File: src/rtl/shifter_pkg.sv
// shifter_pkg: operation encoding shared by the pipelined shifter and its stages.
package shifter_pkg;
   localparam int OP_W = 3;
   typedef enum logic [OP_W-1:0] {
      SLL = 3'd0,
      SRL = 3'd1,
      SRA = 3'd2,
      ROL = 3'd3,
      ROR = 3'd4
   } shift_op_e;
   function automatic logic is_legal_op(input logic [OP_W-1:0] op);
      return op <= ROR;
   endfunction
endpackage

File: src/rtl/shift_stage.sv
// shift_stage: one registered mux layer shifting by 2**STAGE when its amount bit is set.
module shift_stage
   import shifter_pkg::*;
#(
   parameter int WIDTH = 32,
   parameter int TAG_W = 4,
   parameter int SHW = 5,
   parameter int STAGE = 0
) (
   input logic clk,
   input logic rst_n,
   input logic load,
   input logic up_valid,
   input logic [WIDTH-1:0] up_data,
   input logic [SHW-1:0] up_amt,
   input logic [OP_W-1:0] up_op,
   input logic up_sign,
   input logic [TAG_W-1:0] up_tag,
   input logic up_illegal,
   output logic valid,
   output logic [WIDTH-1:0] data,
   output logic [SHW-1:0] amt,
   output logic [OP_W-1:0] op,
   output logic sign,
   output logic [TAG_W-1:0] tag,
   output logic illegal
);
   localparam int S = 1 << STAGE;
   logic [WIDTH-1:0] shl, shr, fill, res;
   assign shl = up_data << S;
   assign shr = up_data >> S;
   // sign bit travels from the original operand, so arithmetic fill stays correct in every stage
   assign fill = up_sign ? ~({WIDTH{1'b1}} >> S) : '0;
   always_comb
      res = !up_amt[STAGE] ? up_data :
            up_op == SLL ? shl :
            up_op == SRL ? shr :
            up_op == SRA ? (shr | fill) :
            up_op == ROL ? (shl | (up_data >> (WIDTH - S))) :
            up_op == ROR ? (shr | (up_data << (WIDTH - S))) : up_data;
   always_ff @(posedge clk)
      if (!rst_n) begin
         valid <= 1'b0;
         data <= '0;
         amt <= '0;
         op <= '0;
         sign <= 1'b0;
         tag <= '0;
         illegal <= 1'b0;
      end else if (load) begin
         valid <= up_valid;
         if (up_valid) begin
            data <= res;
            amt <= up_amt;
            op <= up_op;
            sign <= up_sign;
            tag <= up_tag;
            illegal <= up_illegal;
         end
      end
endmodule

File: src/rtl/pipelined_shifter.sv
// pipelined_shifter: valid/ready pipelined barrel shifter, one stage per shift-amount bit.
module pipelined_shifter
   import shifter_pkg::*;
#(
   parameter int WIDTH = 32,
   parameter int TAG_W = 4,
   localparam int SHW = $clog2(WIDTH)
) (
   input logic clk,
   input logic rst_n,
   input logic in_valid,
   output logic in_ready,
   input logic [WIDTH-1:0] in_data,
   input logic [SHW-1:0] in_amt,
   input logic [OP_W-1:0] in_op,
   input logic [TAG_W-1:0] in_tag,
   output logic out_valid,
   input logic out_ready,
   output logic [WIDTH-1:0] out_data,
   output logic [TAG_W-1:0] out_tag,
   output logic out_illegal
);
   logic [SHW:0] vld, ill;
   logic [SHW-1:0] rdy;
   logic [WIDTH-1:0] dat [SHW+1];
   logic [SHW-1:0] amt [SHW+1];
   logic [OP_W-1:0] op [SHW+1];
   logic sgn [SHW+1];
   logic [TAG_W-1:0] tag [SHW+1];
   assign vld[0] = in_valid;
   assign dat[0] = in_data;
   assign amt[0] = in_amt;
   assign op[0] = in_op;
   assign sgn[0] = in_data[WIDTH-1];
   assign tag[0] = in_tag;
   assign ill[0] = !is_legal_op(in_op);
   assign in_ready = rst_n && rdy[0];
   assign out_valid = vld[SHW];
   assign out_data = dat[SHW];
   assign out_tag = tag[SHW];
   assign out_illegal = ill[SHW];
   for (genvar k = 0; k < SHW; k++) begin : g_stage
      // a stage may load unless it and every stage after it is full while the consumer stalls
      assign rdy[k] = out_ready || !(&vld[SHW:k+1]);
      shift_stage #(.WIDTH(WIDTH), .TAG_W(TAG_W), .SHW(SHW), .STAGE(k)) u_stage (
         .clk(clk),
         .rst_n(rst_n),
         .load(rdy[k]),
         .up_valid(vld[k]),
         .up_data(dat[k]),
         .up_amt(amt[k]),
         .up_op(op[k]),
         .up_sign(sgn[k]),
         .up_tag(tag[k]),
         .up_illegal(ill[k]),
         .valid(vld[k+1]),
         .data(dat[k+1]),
         .amt(amt[k+1]),
         .op(op[k+1]),
         .sign(sgn[k+1]),
         .tag(tag[k+1]),
         .illegal(ill[k+1])
      );
   end
endmodule

File: config.mk
export PLATFORM = ihp-sg13g2
export DESIGN_NAME = pipelined_shifter
export DESIGN_NICKNAME = d
export VERILOG_FILES = /design/src/rtl/shifter_pkg.sv /design/src/rtl/shift_stage.sv /design/src/rtl/pipelined_shifter.sv
export SDC_FILE = /design/constraint.sdc
export NUM_CORES = 1
export LEC_CHECK = 0
export ABC_CLOCK_PERIOD_IN_PS = 1160
export BUFFER_PORTS_ARGS = -buffer_cell sg13g2_buf_4
export CORE_ASPECT_RATIO = 1.2
export CORE_MARGIN = 20
export CORE_UTILIZATION = 55
export CTS_CLUSTER_DIAMETER = 80
export DETAILED_ROUTE_END_ITERATION = 7
export GPL_ROUTABILITY_DRIVEN = 1
export PLACE_DENSITY = 0.78
export REMOVE_ABC_BUFFERS = 1
export SYNTH_ARGS = -nofsm -noshare
export SYNTH_HDL_FRONTEND = slang
export SYNTH_SLANG_ARGS = --single-unit
File: constraint.sdc
create_clock -name clk -period 1.16 [get_ports clk]
set_input_delay 0.058 -clock clk [delete_from_list [all_inputs] [get_ports clk]]
set_output_delay 0.058 -clock clk [all_outputs]
set_load 0.02 [all_outputs]
==> flow_metrics.env, run 1 <==
export IMPL_postSynthAreaPerCell_um2=15.9
export IMPL_synth_top_area_frac=0.438
export IMPL_finalSetupViolations=0
export IMPL_critPathRequiredTime_ns=1.29
export IMPL_maxSlewHeadroom=0.873
export IMPL_p_per_area_nw_per_um2=603
export IMPL_leakage_nw=1050
export IMPL_area_growth_pct=23.4
export IMPL_layout_nets=2024
export IMPL_worstPathMaxFanout=8
export IMPL_swShare=0.170
export IMPL_finalWorstPathRequiredPeriod_ns=1.14
export IMPL_metal3_length_mm=18.4
export IMPL_hold_class="input port to register"
export IMPL_p_seq_frac=0.592
export IMPL_postSynthCellCount=1517
export IMPL_post_place_cells=1900
export IMPL_n_antenna_cell=0
export IMPL_drive_above_1_share=0.152
export IMPL_rows=60
export IMPL_grt_pass1_wl_mm=77.9
export IMPL_vias=12500
export IMPL_cp_end_kind="register"
export IMPL_dr_pass1_iters=5
export IMPL_die_area_um2=62400
export IMPL_pwr_share_clk=0.327
export IMPL_avgViaCountPerCell=6.35
export IMPL_ys_ff_latch=216
export IMPL_start_kind="register"
export IMPL_p_sw_mw=3.05
export IMPL_tns_ns=0
export IMPL_synth_seq_area_share=0.438
export IMPL_synth_top_cell_by_area="dfrbpq_1"
export IMPL_tightest_slew_ns=0.320
export IMPL_cts_inserted_buffers=32
export IMPL_final_cell_mix="tiehi (216), o21ai_1 (205), dfrbpq_1 (203), a21oi_1 (193), buf_1 (176)"
export IMPL_intPower_mw=14.9
export IMPL_critical_path_class="register to register"
export IMPL_wl_metal4_mm=4.00
export IMPL_placed_cell_area_um2=27500
export IMPL_core_area_um2=43300
export IMPL_yosysWarnings=1
export IMPL_taps=0
export IMPL_drc=0
export IMPL_port_buffers=86
export IMPL_final_common_cell="tiehi"
export IMPL_first_global_vias=11900
export IMPL_cts_tree="built"
export IMPL_clockBufferDepth=3
export IMPL_die_height_um=270
export IMPL_r2r_slack_ns=0.02
export IMPL_arrival_ns=1.28
export IMPL_antenna_found_initial=0
export IMPL_status="complete, no violations"
export IMPL_pin_count=87
export IMPL_h_tree_depth=2
export IMPL_dp_hpwl_mm=38.1
export IMPL_drv_fanout=0
export IMPL_wl_metal2_mm=27.0
export IMPL_max_freq_ghz=0.874
export IMPL_rsz0062_at_grt="true"
export IMPL_vdd_drop_max_mv=15.5
export IMPL_synth_cell_types=35
export IMPL_ant_nets=0
export IMPL_num_fill_cells=2047
export IMPL_initial_core_util=0.558
export IMPL_cap_violations=0
export IMPL_wirelength_mm=49.4
export IMPL_cts_root_buf="buf_8"
export IMPL_first_iter_violations=933
export IMPL_wl_per_cell_um=25.0
export IMPL_skew_ns=0.0134
export IMPL_synth_area_leaders="dfrbpq_1 (44%), o21ai_1 (7.7%), a21oi_1 (7.3%)"
export IMPL_design_area_um2=29800
export IMPL_finalHoldViolCount=0
export IMPL_final_max_slew_viol_count=0
export IMPL_finalCritPeriodShare=0.986
export IMPL_clk_latency_ns=0.31
export IMPL_combPwrFrac=0.080
export IMPL_die_w_um=231
export IMPL_grt_max_degree=9
export IMPL_cts_sinks=216
export IMPL_fin_cells=1975
export IMPL_gp_congestion=0.532
export IMPL_syn_area_um2=24200
export IMPL_grt_overflow=0
export IMPL_synth_main_ff_cell="dfrbpq_1"
export IMPL_gr_usage_all_layers=0.102
export IMPL_clk_pin_slew_ns=0.03
export IMPL_p_total_mw=18.0
## cell families after synthesis
| family | after synthesis | share of synthesized area |
|---|---|---|
| buffers and inverters | 283 | 0.115 |
| and+or+nand+nor | 378 | 0.152 |
| other | 1 | 0.000300 |
| xor gates and xnor gates | 7 | 0.00420 |
| AOI/OAI and AO/OA | 562 | 0.238 |
| DFF | 216 | 0.438 |
| muxes | 70 | 0.0534 |
## worst paths after layout
| check | start | depth (start not counted) | end |
|---|---|---|---|
| max | g_stage[1].u_stage.op[1] | 6 | g_stage[2].u_stage.data[14] |
| min | in_tag[3] | 3 | g_stage[0].u_stage.tag[3] |
| max reg2reg | g_stage[1].u_stage.op[1] | 6 | g_stage[2].u_stage.data[14] |
| min reg2reg | g_stage[2].u_stage.tag[1] | 2 | g_stage[2].u_stage.tag[1] |
## cell usage after synthesis (5+ instances only)
cell      number
buf_4         36
xor2_1         6
and2_1        57
nand2b_1      21
and4_1        12
buf_1         97
a21oi_1      194
nor2b_1       32
nor3_1         6
buf_8         22
nand4_1       20
nand3_1       40
nand3b_1      14
or2_1          5
o21ai_1      205
a221oi_1      96
buf_2         58
a22oi_1       60
and3_1        49
mux2_1        69
nor2_2         5
dfrbpq_1     216
nand2_1       62
inv_1         67
nor2_1        37
a21o_1         7
or3_1         10
## final cells by class
cell class	count	area, um2	area share
flip-flops and latches	216	10600	0.355
multi-input cells	1017	10900	0.364
inverters	67	365	0.0122
clock buffers	33	1390	0.0465
tie cells	216	1570	0.0525
repair buffers	426	5040	0.169
## sequential cells by signal (all words and copies together), names as in the netlist
name                     cells
g_stage.u_stage.amt         10
g_stage.u_stage.data       160
g_stage.u_stage.illegal      5
g_stage.u_stage.op          12
g_stage.u_stage.sign         4
g_stage.u_stage.tag         20
g_stage.u_stage.valid        5
## power by group through the flow
stage	Sequential [mW]	Clock [mW]	Combinational (mW)
3_5_place_dp	10.7	0	1.31
5_1_grt	10.7	6.18	1.59
6_report	10.7	5.89	1.44
2_1_floorplan	10.7	0	0.684
3_3_place_gp	10.7	0	1.27
4_1_cts	10.6	5.94	1.37
## worst max-delay path, stage by stage, from the launching register on
cell and delay (ns):
dfrbpq_2 0.20, xor2_1 0.11, buf_1 0.08, nor2_2 0.15, buf_4 0.17, a22oi_1 0.07, a221oi_1 0.19
## metrics by stage
step	hold WS (ns)	util	setup WS, ns
floorplan	0.143	-	-1.36
global placement	0.233	0.636	0.00136
detailed placement	0.236	0.636	-0.146
CTS	0.000505	0.678	0.00178
global route	0.000849	0.689	-0.0399
finish	0.0182	0.689	0.0159
## metal layers
layer   global-route usage  vias up  share of wire
Metal3               0.134      597           0.37
Metal2               0.284     5615           0.55
Metal4             0.00837        4          0.081
Metal1                   -     6321              -
Metal5                   0        -       0.000020
## timing repair
item,in CTS,in global routing
endpoints found under the hold margin,17,2
setup buffers,1,17
pin swaps,4,49
hold buffers,22,2
gates resized for setup,17,73
setup endpoints to repair,43,158
No activity file was read; power rests on OpenSTA's default activity.
==> run 2: changes to the inputs <==
Settings changed: PLACE_DENSITY 0.78 to 0.87.
==> flow_metrics.env, run 2 (synthesized netlist as in run 1, its figures left out) <==
export IMPL_finalSetupViolations=0
export IMPL_min_from="in_data[21]"
export IMPL_clk_latency_ns=0.31
export IMPL_top_regs="g_stage.u_stage.data (160), g_stage.u_stage.tag (20), g_stage.u_stage.op (12)"
export IMPL_die_w_um=231
export IMPL_port_buffers=86
export IMPL_worstPathMaxFanout=5
export IMPL_wl_per_cell_um=25.8
export IMPL_pin_count=87
export IMPL_cts_sinks=216
export IMPL_fin_cells=1966
export IMPL_post_place_cells=1887
export IMPL_cts_tree="built"
export IMPL_largest_reg_flops=160
export IMPL_setup_slack_ns=0.0134
export IMPL_path_buf_inv=2
export IMPL_dpl_worst_slack_ns=-0.0465
export IMPL_start_kind="register"
export IMPL_drv_fanout=0
export IMPL_antenna_found_initial=0
export IMPL_drive_above_1_share=0.155
export IMPL_vias=12900
export IMPL_arrival_ns=1.34
export IMPL_gr_usage_all_layers=0.103
export IMPL_area_growth_pct=23.3
export IMPL_grt_pass1_wl_mm=78.5
export IMPL_cap_violations=0
export IMPL_vdd_drop_max_mv=19.9
export IMPL_n_antenna_cell=0
export IMPL_critPathRequiredTime_ns=1.36
export IMPL_cp_startpoint="g_stage[3].u_stage.valid"
export IMPL_finalCritPeriodShare=0.988
export IMPL_gp_congestion=0.540
export IMPL_cts_inserted_buffers=32
export IMPL_drc=0
export IMPL_tightest_slew_ns=0.323
export IMPL_p_per_area_nw_per_um2=605
export IMPL_status="complete, no violations"
export IMPL_dr_pass1_iters=5
export IMPL_clockBufferDepth=3
export IMPL_h_tree_depth=2
export IMPL_hold_class="input port to register"
export IMPL_max_stage_delay_ns=0.20
export IMPL_max_freq_ghz=0.872
export IMPL_wirelength_mm=50.8
export IMPL_rows=60
export IMPL_cts_root_buf="buf_8"
export IMPL_first_global_vias=12000
export IMPL_crit_slowest_cell="dfrbpq_2"
export IMPL_first_iter_violations=1094
export IMPL_leakage_nw=1080
export IMPL_dp_hpwl_mm=38.6
export IMPL_taps=0
export IMPL_finalHoldViolCount=0
export IMPL_ant_nets=0
export IMPL_layout_nets=2015
export IMPL_finalWorstPathRequiredPeriod_ns=1.15
export IMPL_die_area_um2=62400
export IMPL_rsz0062_at_grt="true"
export IMPL_skew_ns=0.0100
export IMPL_grt_overflow=0
export IMPL_maxSlewHeadroom=0.871
export IMPL_clk_pin_slew_ns=0.03
export IMPL_final_max_slew_viol_count=0
export IMPL_final_cell_mix="tiehi (216), o21ai_1 (205), dfrbpq_1 (202), a21oi_1 (193), buf_1 (167)"
export IMPL_die_height_um=270
export IMPL_r2r_start="g_stage[3].u_stage.valid"
export IMPL_final_common_cell="tiehi"
export IMPL_initial_core_util=0.558
export IMPL_grt_max_degree=9
export IMPL_path_cells="nand3_1, o21ai_1, buf_8, buf_2, mux2_1, and2_1"
export IMPL_largest_register="g_stage.u_stage.data"
export IMPL_critical_path_class="register to register"
export IMPL_critical_path_top_delay_family="simple AND/OR/NAND/NOR gates"
export IMPL_cp_end_kind="register"
export IMPL_avgViaCountPerCell=6.57
export IMPL_core_area_um2=43300
[run 2: final timing paths]
| check | slack (ns) | end | depth (start not counted) |
|---|---|---|---|
| max | 0.01 | g_stage[0].u_stage.op[2] | 6 |
| min reg2reg | 0.30 | g_stage[2].u_stage.tag[0] | 2 |
| max reg2reg | 0.01 | g_stage[0].u_stage.op[2] | 6 |
| min | 0.02 | g_stage[0].u_stage.data[21] | 3 |
[run 2: stage by stage]
stage	hold slack (ns)	setup TNS [ns]	instance area, um2	power [mW]	util
after floorplan	0.143	-133.86	23300	11.3	-
after global placement	0.231	-0.0462	27400	12.0	0.634
after detailed placement	0.235	-0.708	27500	12.0	0.634
after CTS	0.00174	-0.0112	29300	17.9	0.675
after global routing	-0.000816	-0.811	29800	18.5	0.688
final	0.0198	0	29800	18.0	0.688
[run 2: report_power, final]
group	internal, mW	switching [mW]
logic	0.704	0.760
registers	10.4	0.225
clock network	3.80	2.10
[run 2: tightest hold or removal path, cell delays in order]
cell	delay (ns)
buf_4	0.06
a221oi_1	0.10
a21oi_1	0.07
[run 2: cell type report]
cell class | instances | area, um2
Fill cell | 1924 | 13500
Multi-Input combinational cell | 1017 | 10900
Sequential cell | 216 | 10600
Timing Repair Buffer | 417 | 5010
Tie cell | 216 | 1570
Clock buffer | 33 | 1390
Inverter | 67 | 365
[run 2: repair_timing]
action	in CTS	in global routing
hold buffers	21	1
setup endpoints to repair	63	158
resized for setup	15	81
setup buffers	4	23
endpoints found under the hold margin	17	1
pin swaps	5	45
[run 2: layer usage]
layer   up-vias  wire length [um]  track usage
Metal2     5783             26800        0.286
Metal5        -                16            0
Metal3      802             18800        0.136
Metal1     6323                 -            -
Metal4        5              5110       0.0101
==> run 3: changes to the inputs <==
Settings changed: GPL_TIMING_DRIVEN from default to 0, PLACE_DENSITY 0.87 to 0.74.
==> flow_metrics.env, run 3 (synthesized netlist as in run 1, its figures left out) <==
export IMPL_status="finished with violations"
export IMPL_violations="setup timing"
export IMPL_maxSlewHeadroom=0.900
export IMPL_die_area_um2=62400
export IMPL_top_regs="g_stage.u_stage.data (160), g_stage.u_stage.tag (20), g_stage.u_stage.op (12)"
export IMPL_layout_nets=2034
export IMPL_rows=60
export IMPL_critical_path_top_delay_family="buffers and inverters"
export IMPL_drive_above_1_share=0.197
export IMPL_swShare=0.174
export IMPL_max_stage_delay_ns=0.20
export IMPL_gp_congestion=0.530
export IMPL_start_kind="register"
export IMPL_initial_core_util=0.558
export IMPL_finalSetupViolations=59
export IMPL_max_freq_ghz=0.766
export IMPL_ant_nets=0
export IMPL_first_global_vias=12100
export IMPL_leakage_nw=1030
export IMPL_final_common_cell="tiehi"
export IMPL_cp_startpoint="g_stage[1].u_stage.op[0]"
export IMPL_clockBufferDepth=3
export IMPL_clk_pin_slew_ns=0.03
export IMPL_crit_slowest_cell="dfrbpq_2"
export IMPL_vias=12900
export IMPL_grt_pass1_wl_mm=80.0
export IMPL_avgViaCountPerCell=6.49
export IMPL_final_cell_mix="tiehi (216), o21ai_1 (205), dfrbpq_1 (198), a21oi_1 (175), buf_1 (156)"
export IMPL_die_height_um=270
export IMPL_pwr_share_clk=0.326
export IMPL_taps=0
export IMPL_pin_count=87
export IMPL_skew_ns=0.00911
export IMPL_arrival_ns=1.49
export IMPL_cp_end_kind="register"
export IMPL_wirelength_mm=53.6
export IMPL_vdd_drop_max_mv=21.9
export IMPL_p_sw_mw=3.16
export IMPL_finalHoldViolCount=0
export IMPL_critPathRequiredTime_ns=1.35
export IMPL_r2r_slack_ns=-0.15
export IMPL_dr_pass1_iters=5
export IMPL_dp_hpwl_mm=38.5
export IMPL_wl_per_cell_um=27.0
export IMPL_cts_inserted_buffers=32
export IMPL_n_antenna_cell=0
export IMPL_first_iter_violations=1003
export IMPL_rsz0062_at_grt="true"
export IMPL_antenna_found_initial=0
export IMPL_r2r_start="g_stage[1].u_stage.op[0]"
export IMPL_area_growth_pct=28.8
export IMPL_combPwrFrac=0.089
export IMPL_critical_path_class="register to register"
export IMPL_largest_reg_flops=160
export IMPL_placed_cell_area_um2=26200
export IMPL_cap_violations=0
export IMPL_cts_root_buf="buf_8"
export IMPL_path_buf_inv=5
export IMPL_die_w_um=231
export IMPL_cts_tree="built"
export IMPL_design_area_um2=31100
export IMPL_drc=0
export IMPL_cts_sinks=216
export IMPL_grt_max_degree=9
export IMPL_hold_class="input port to register"
export IMPL_final_max_slew_viol_count=0
export IMPL_p_seq_frac=0.585
export IMPL_clk_latency_ns=0.31
export IMPL_finalCritPeriodShare=1.13
export IMPL_intPower_mw=15.0
export IMPL_gr_usage_all_layers=0.106
export IMPL_drv_fanout=0
export IMPL_num_fill_cells=1871
export IMPL_tightest_slew_ns=0.252
export IMPL_port_buffers=86
export IMPL_grt_overflow=0
export IMPL_p_per_area_nw_per_um2=585
export IMPL_h_tree_depth=2
export IMPL_finalWorstPathRequiredPeriod_ns=1.31
export IMPL_post_place_cells=1828
export IMPL_worstPathMaxFanout=7
export IMPL_p_total_mw=18.2
export IMPL_fin_cells=1985
export IMPL_setup_slack_ns=-0.145
export IMPL_min_from="in_data[23]"
export IMPL_largest_register="g_stage.u_stage.data"
export IMPL_path_cells="o21ai_1, buf_2, buf_8, buf_16, nand2_2, buf_8, buf_2, a22oi_1, nand3_1, nor2b_1"
export IMPL_core_area_um2=43300
-- run 3: cell count changes in the layout (fill, tap and decap cells not counted), moves of 9 or more --
cell | before | now
buf_2 | 66 | 57
a21oi_2 | 1 | 19
a21oi_1 | 193 | 175
nand2_1 | 60 | 39
buf_1 | 167 | 156
nand2_2 | 4 | 25
buf_8 | 52 | 78
buf_16 | 30 | 45
-- run 3: per-layer routing --
| layer | GRT usage | share of wire | wire, um | vias up |
|---|---|---|---|---|
| Metal1 | - | - | - | 6352 |
| Metal2 | 0.286 | 0.52 | 27600 | 5762 |
| Metal4 | 0.0151 | 0.11 | 5840 | 8 |
| Metal3 | 0.143 | 0.38 | 20100 | 752 |
| Metal5 | 0 | 0.00024 | 13 | - |
-- run 3: path summary, 6_finish.rpt --
path                                                     to  cells past startpoint
worst min-delay path            g_stage[0].u_stage.data[23]                      3
worst max-delay path            g_stage[2].u_stage.data[23]                     10
worst min register to register    g_stage[0].u_stage.amt[3]                      2
worst max register to register  g_stage[2].u_stage.data[23]                     10
-- run 3: repair_timing --
action,CTS,global route
setup endpoints to repair,209,197
hold buffers,17,1
gates cloned,0,0
hold endpoints to repair,17,1
pin swaps,62,108
gates resized for setup,268,184
setup buffers,57,82
-- run 3: per-stage QoR --
stage / hold slack (ns) / worst slack [ns] / utilization / setup TNS (ns)
3_5_place_dp: 0.237 / -0.944 / 0.605 / -79.10
6_report: 0.0137 / -0.145 / 0.718 / -2.59
4_1_cts: 0.000867 / -0.0902 / 0.679 / -2.09
5_1_grt: 0.00411 / -0.231 / 0.718 / -9.22
3_3_place_gp: 0.229 / -2.17 / 0.567 / -258.49
2_1_floorplan: 0.143 / -1.36 / - / -133.86
-- run 3: final cells by class --
cell class	count	area [um2]	area share
Multi-Input combinational cell	1017	11100	0.355
Sequential cell	216	10600	0.341
Timing Repair Buffer	436	6110	0.196
Tie cell	216	1570	0.0504
Clock buffer	33	1390	0.0446
Inverter	67	386	0.0124
-- run 3: worst min-delay path: cells and delay by family --
family,cells,cell delay (ns)
AOI/OAI and AO/OA,2,0.16
buffers and inverters,1,0.06
-- run 3: power by group through the flow --
stage / clock (mW) / sequential [mW] / combinational (mW)
finish: 5.93 / 10.7 / 1.62
detailed placement: 0 / 10.7 / 1.18
floorplan: 0 / 10.7 / 0.684
global route: 6.22 / 10.7 / 1.76
global placement: 0 / 10.7 / 1.03
CTS: 5.97 / 10.6 / 1.38
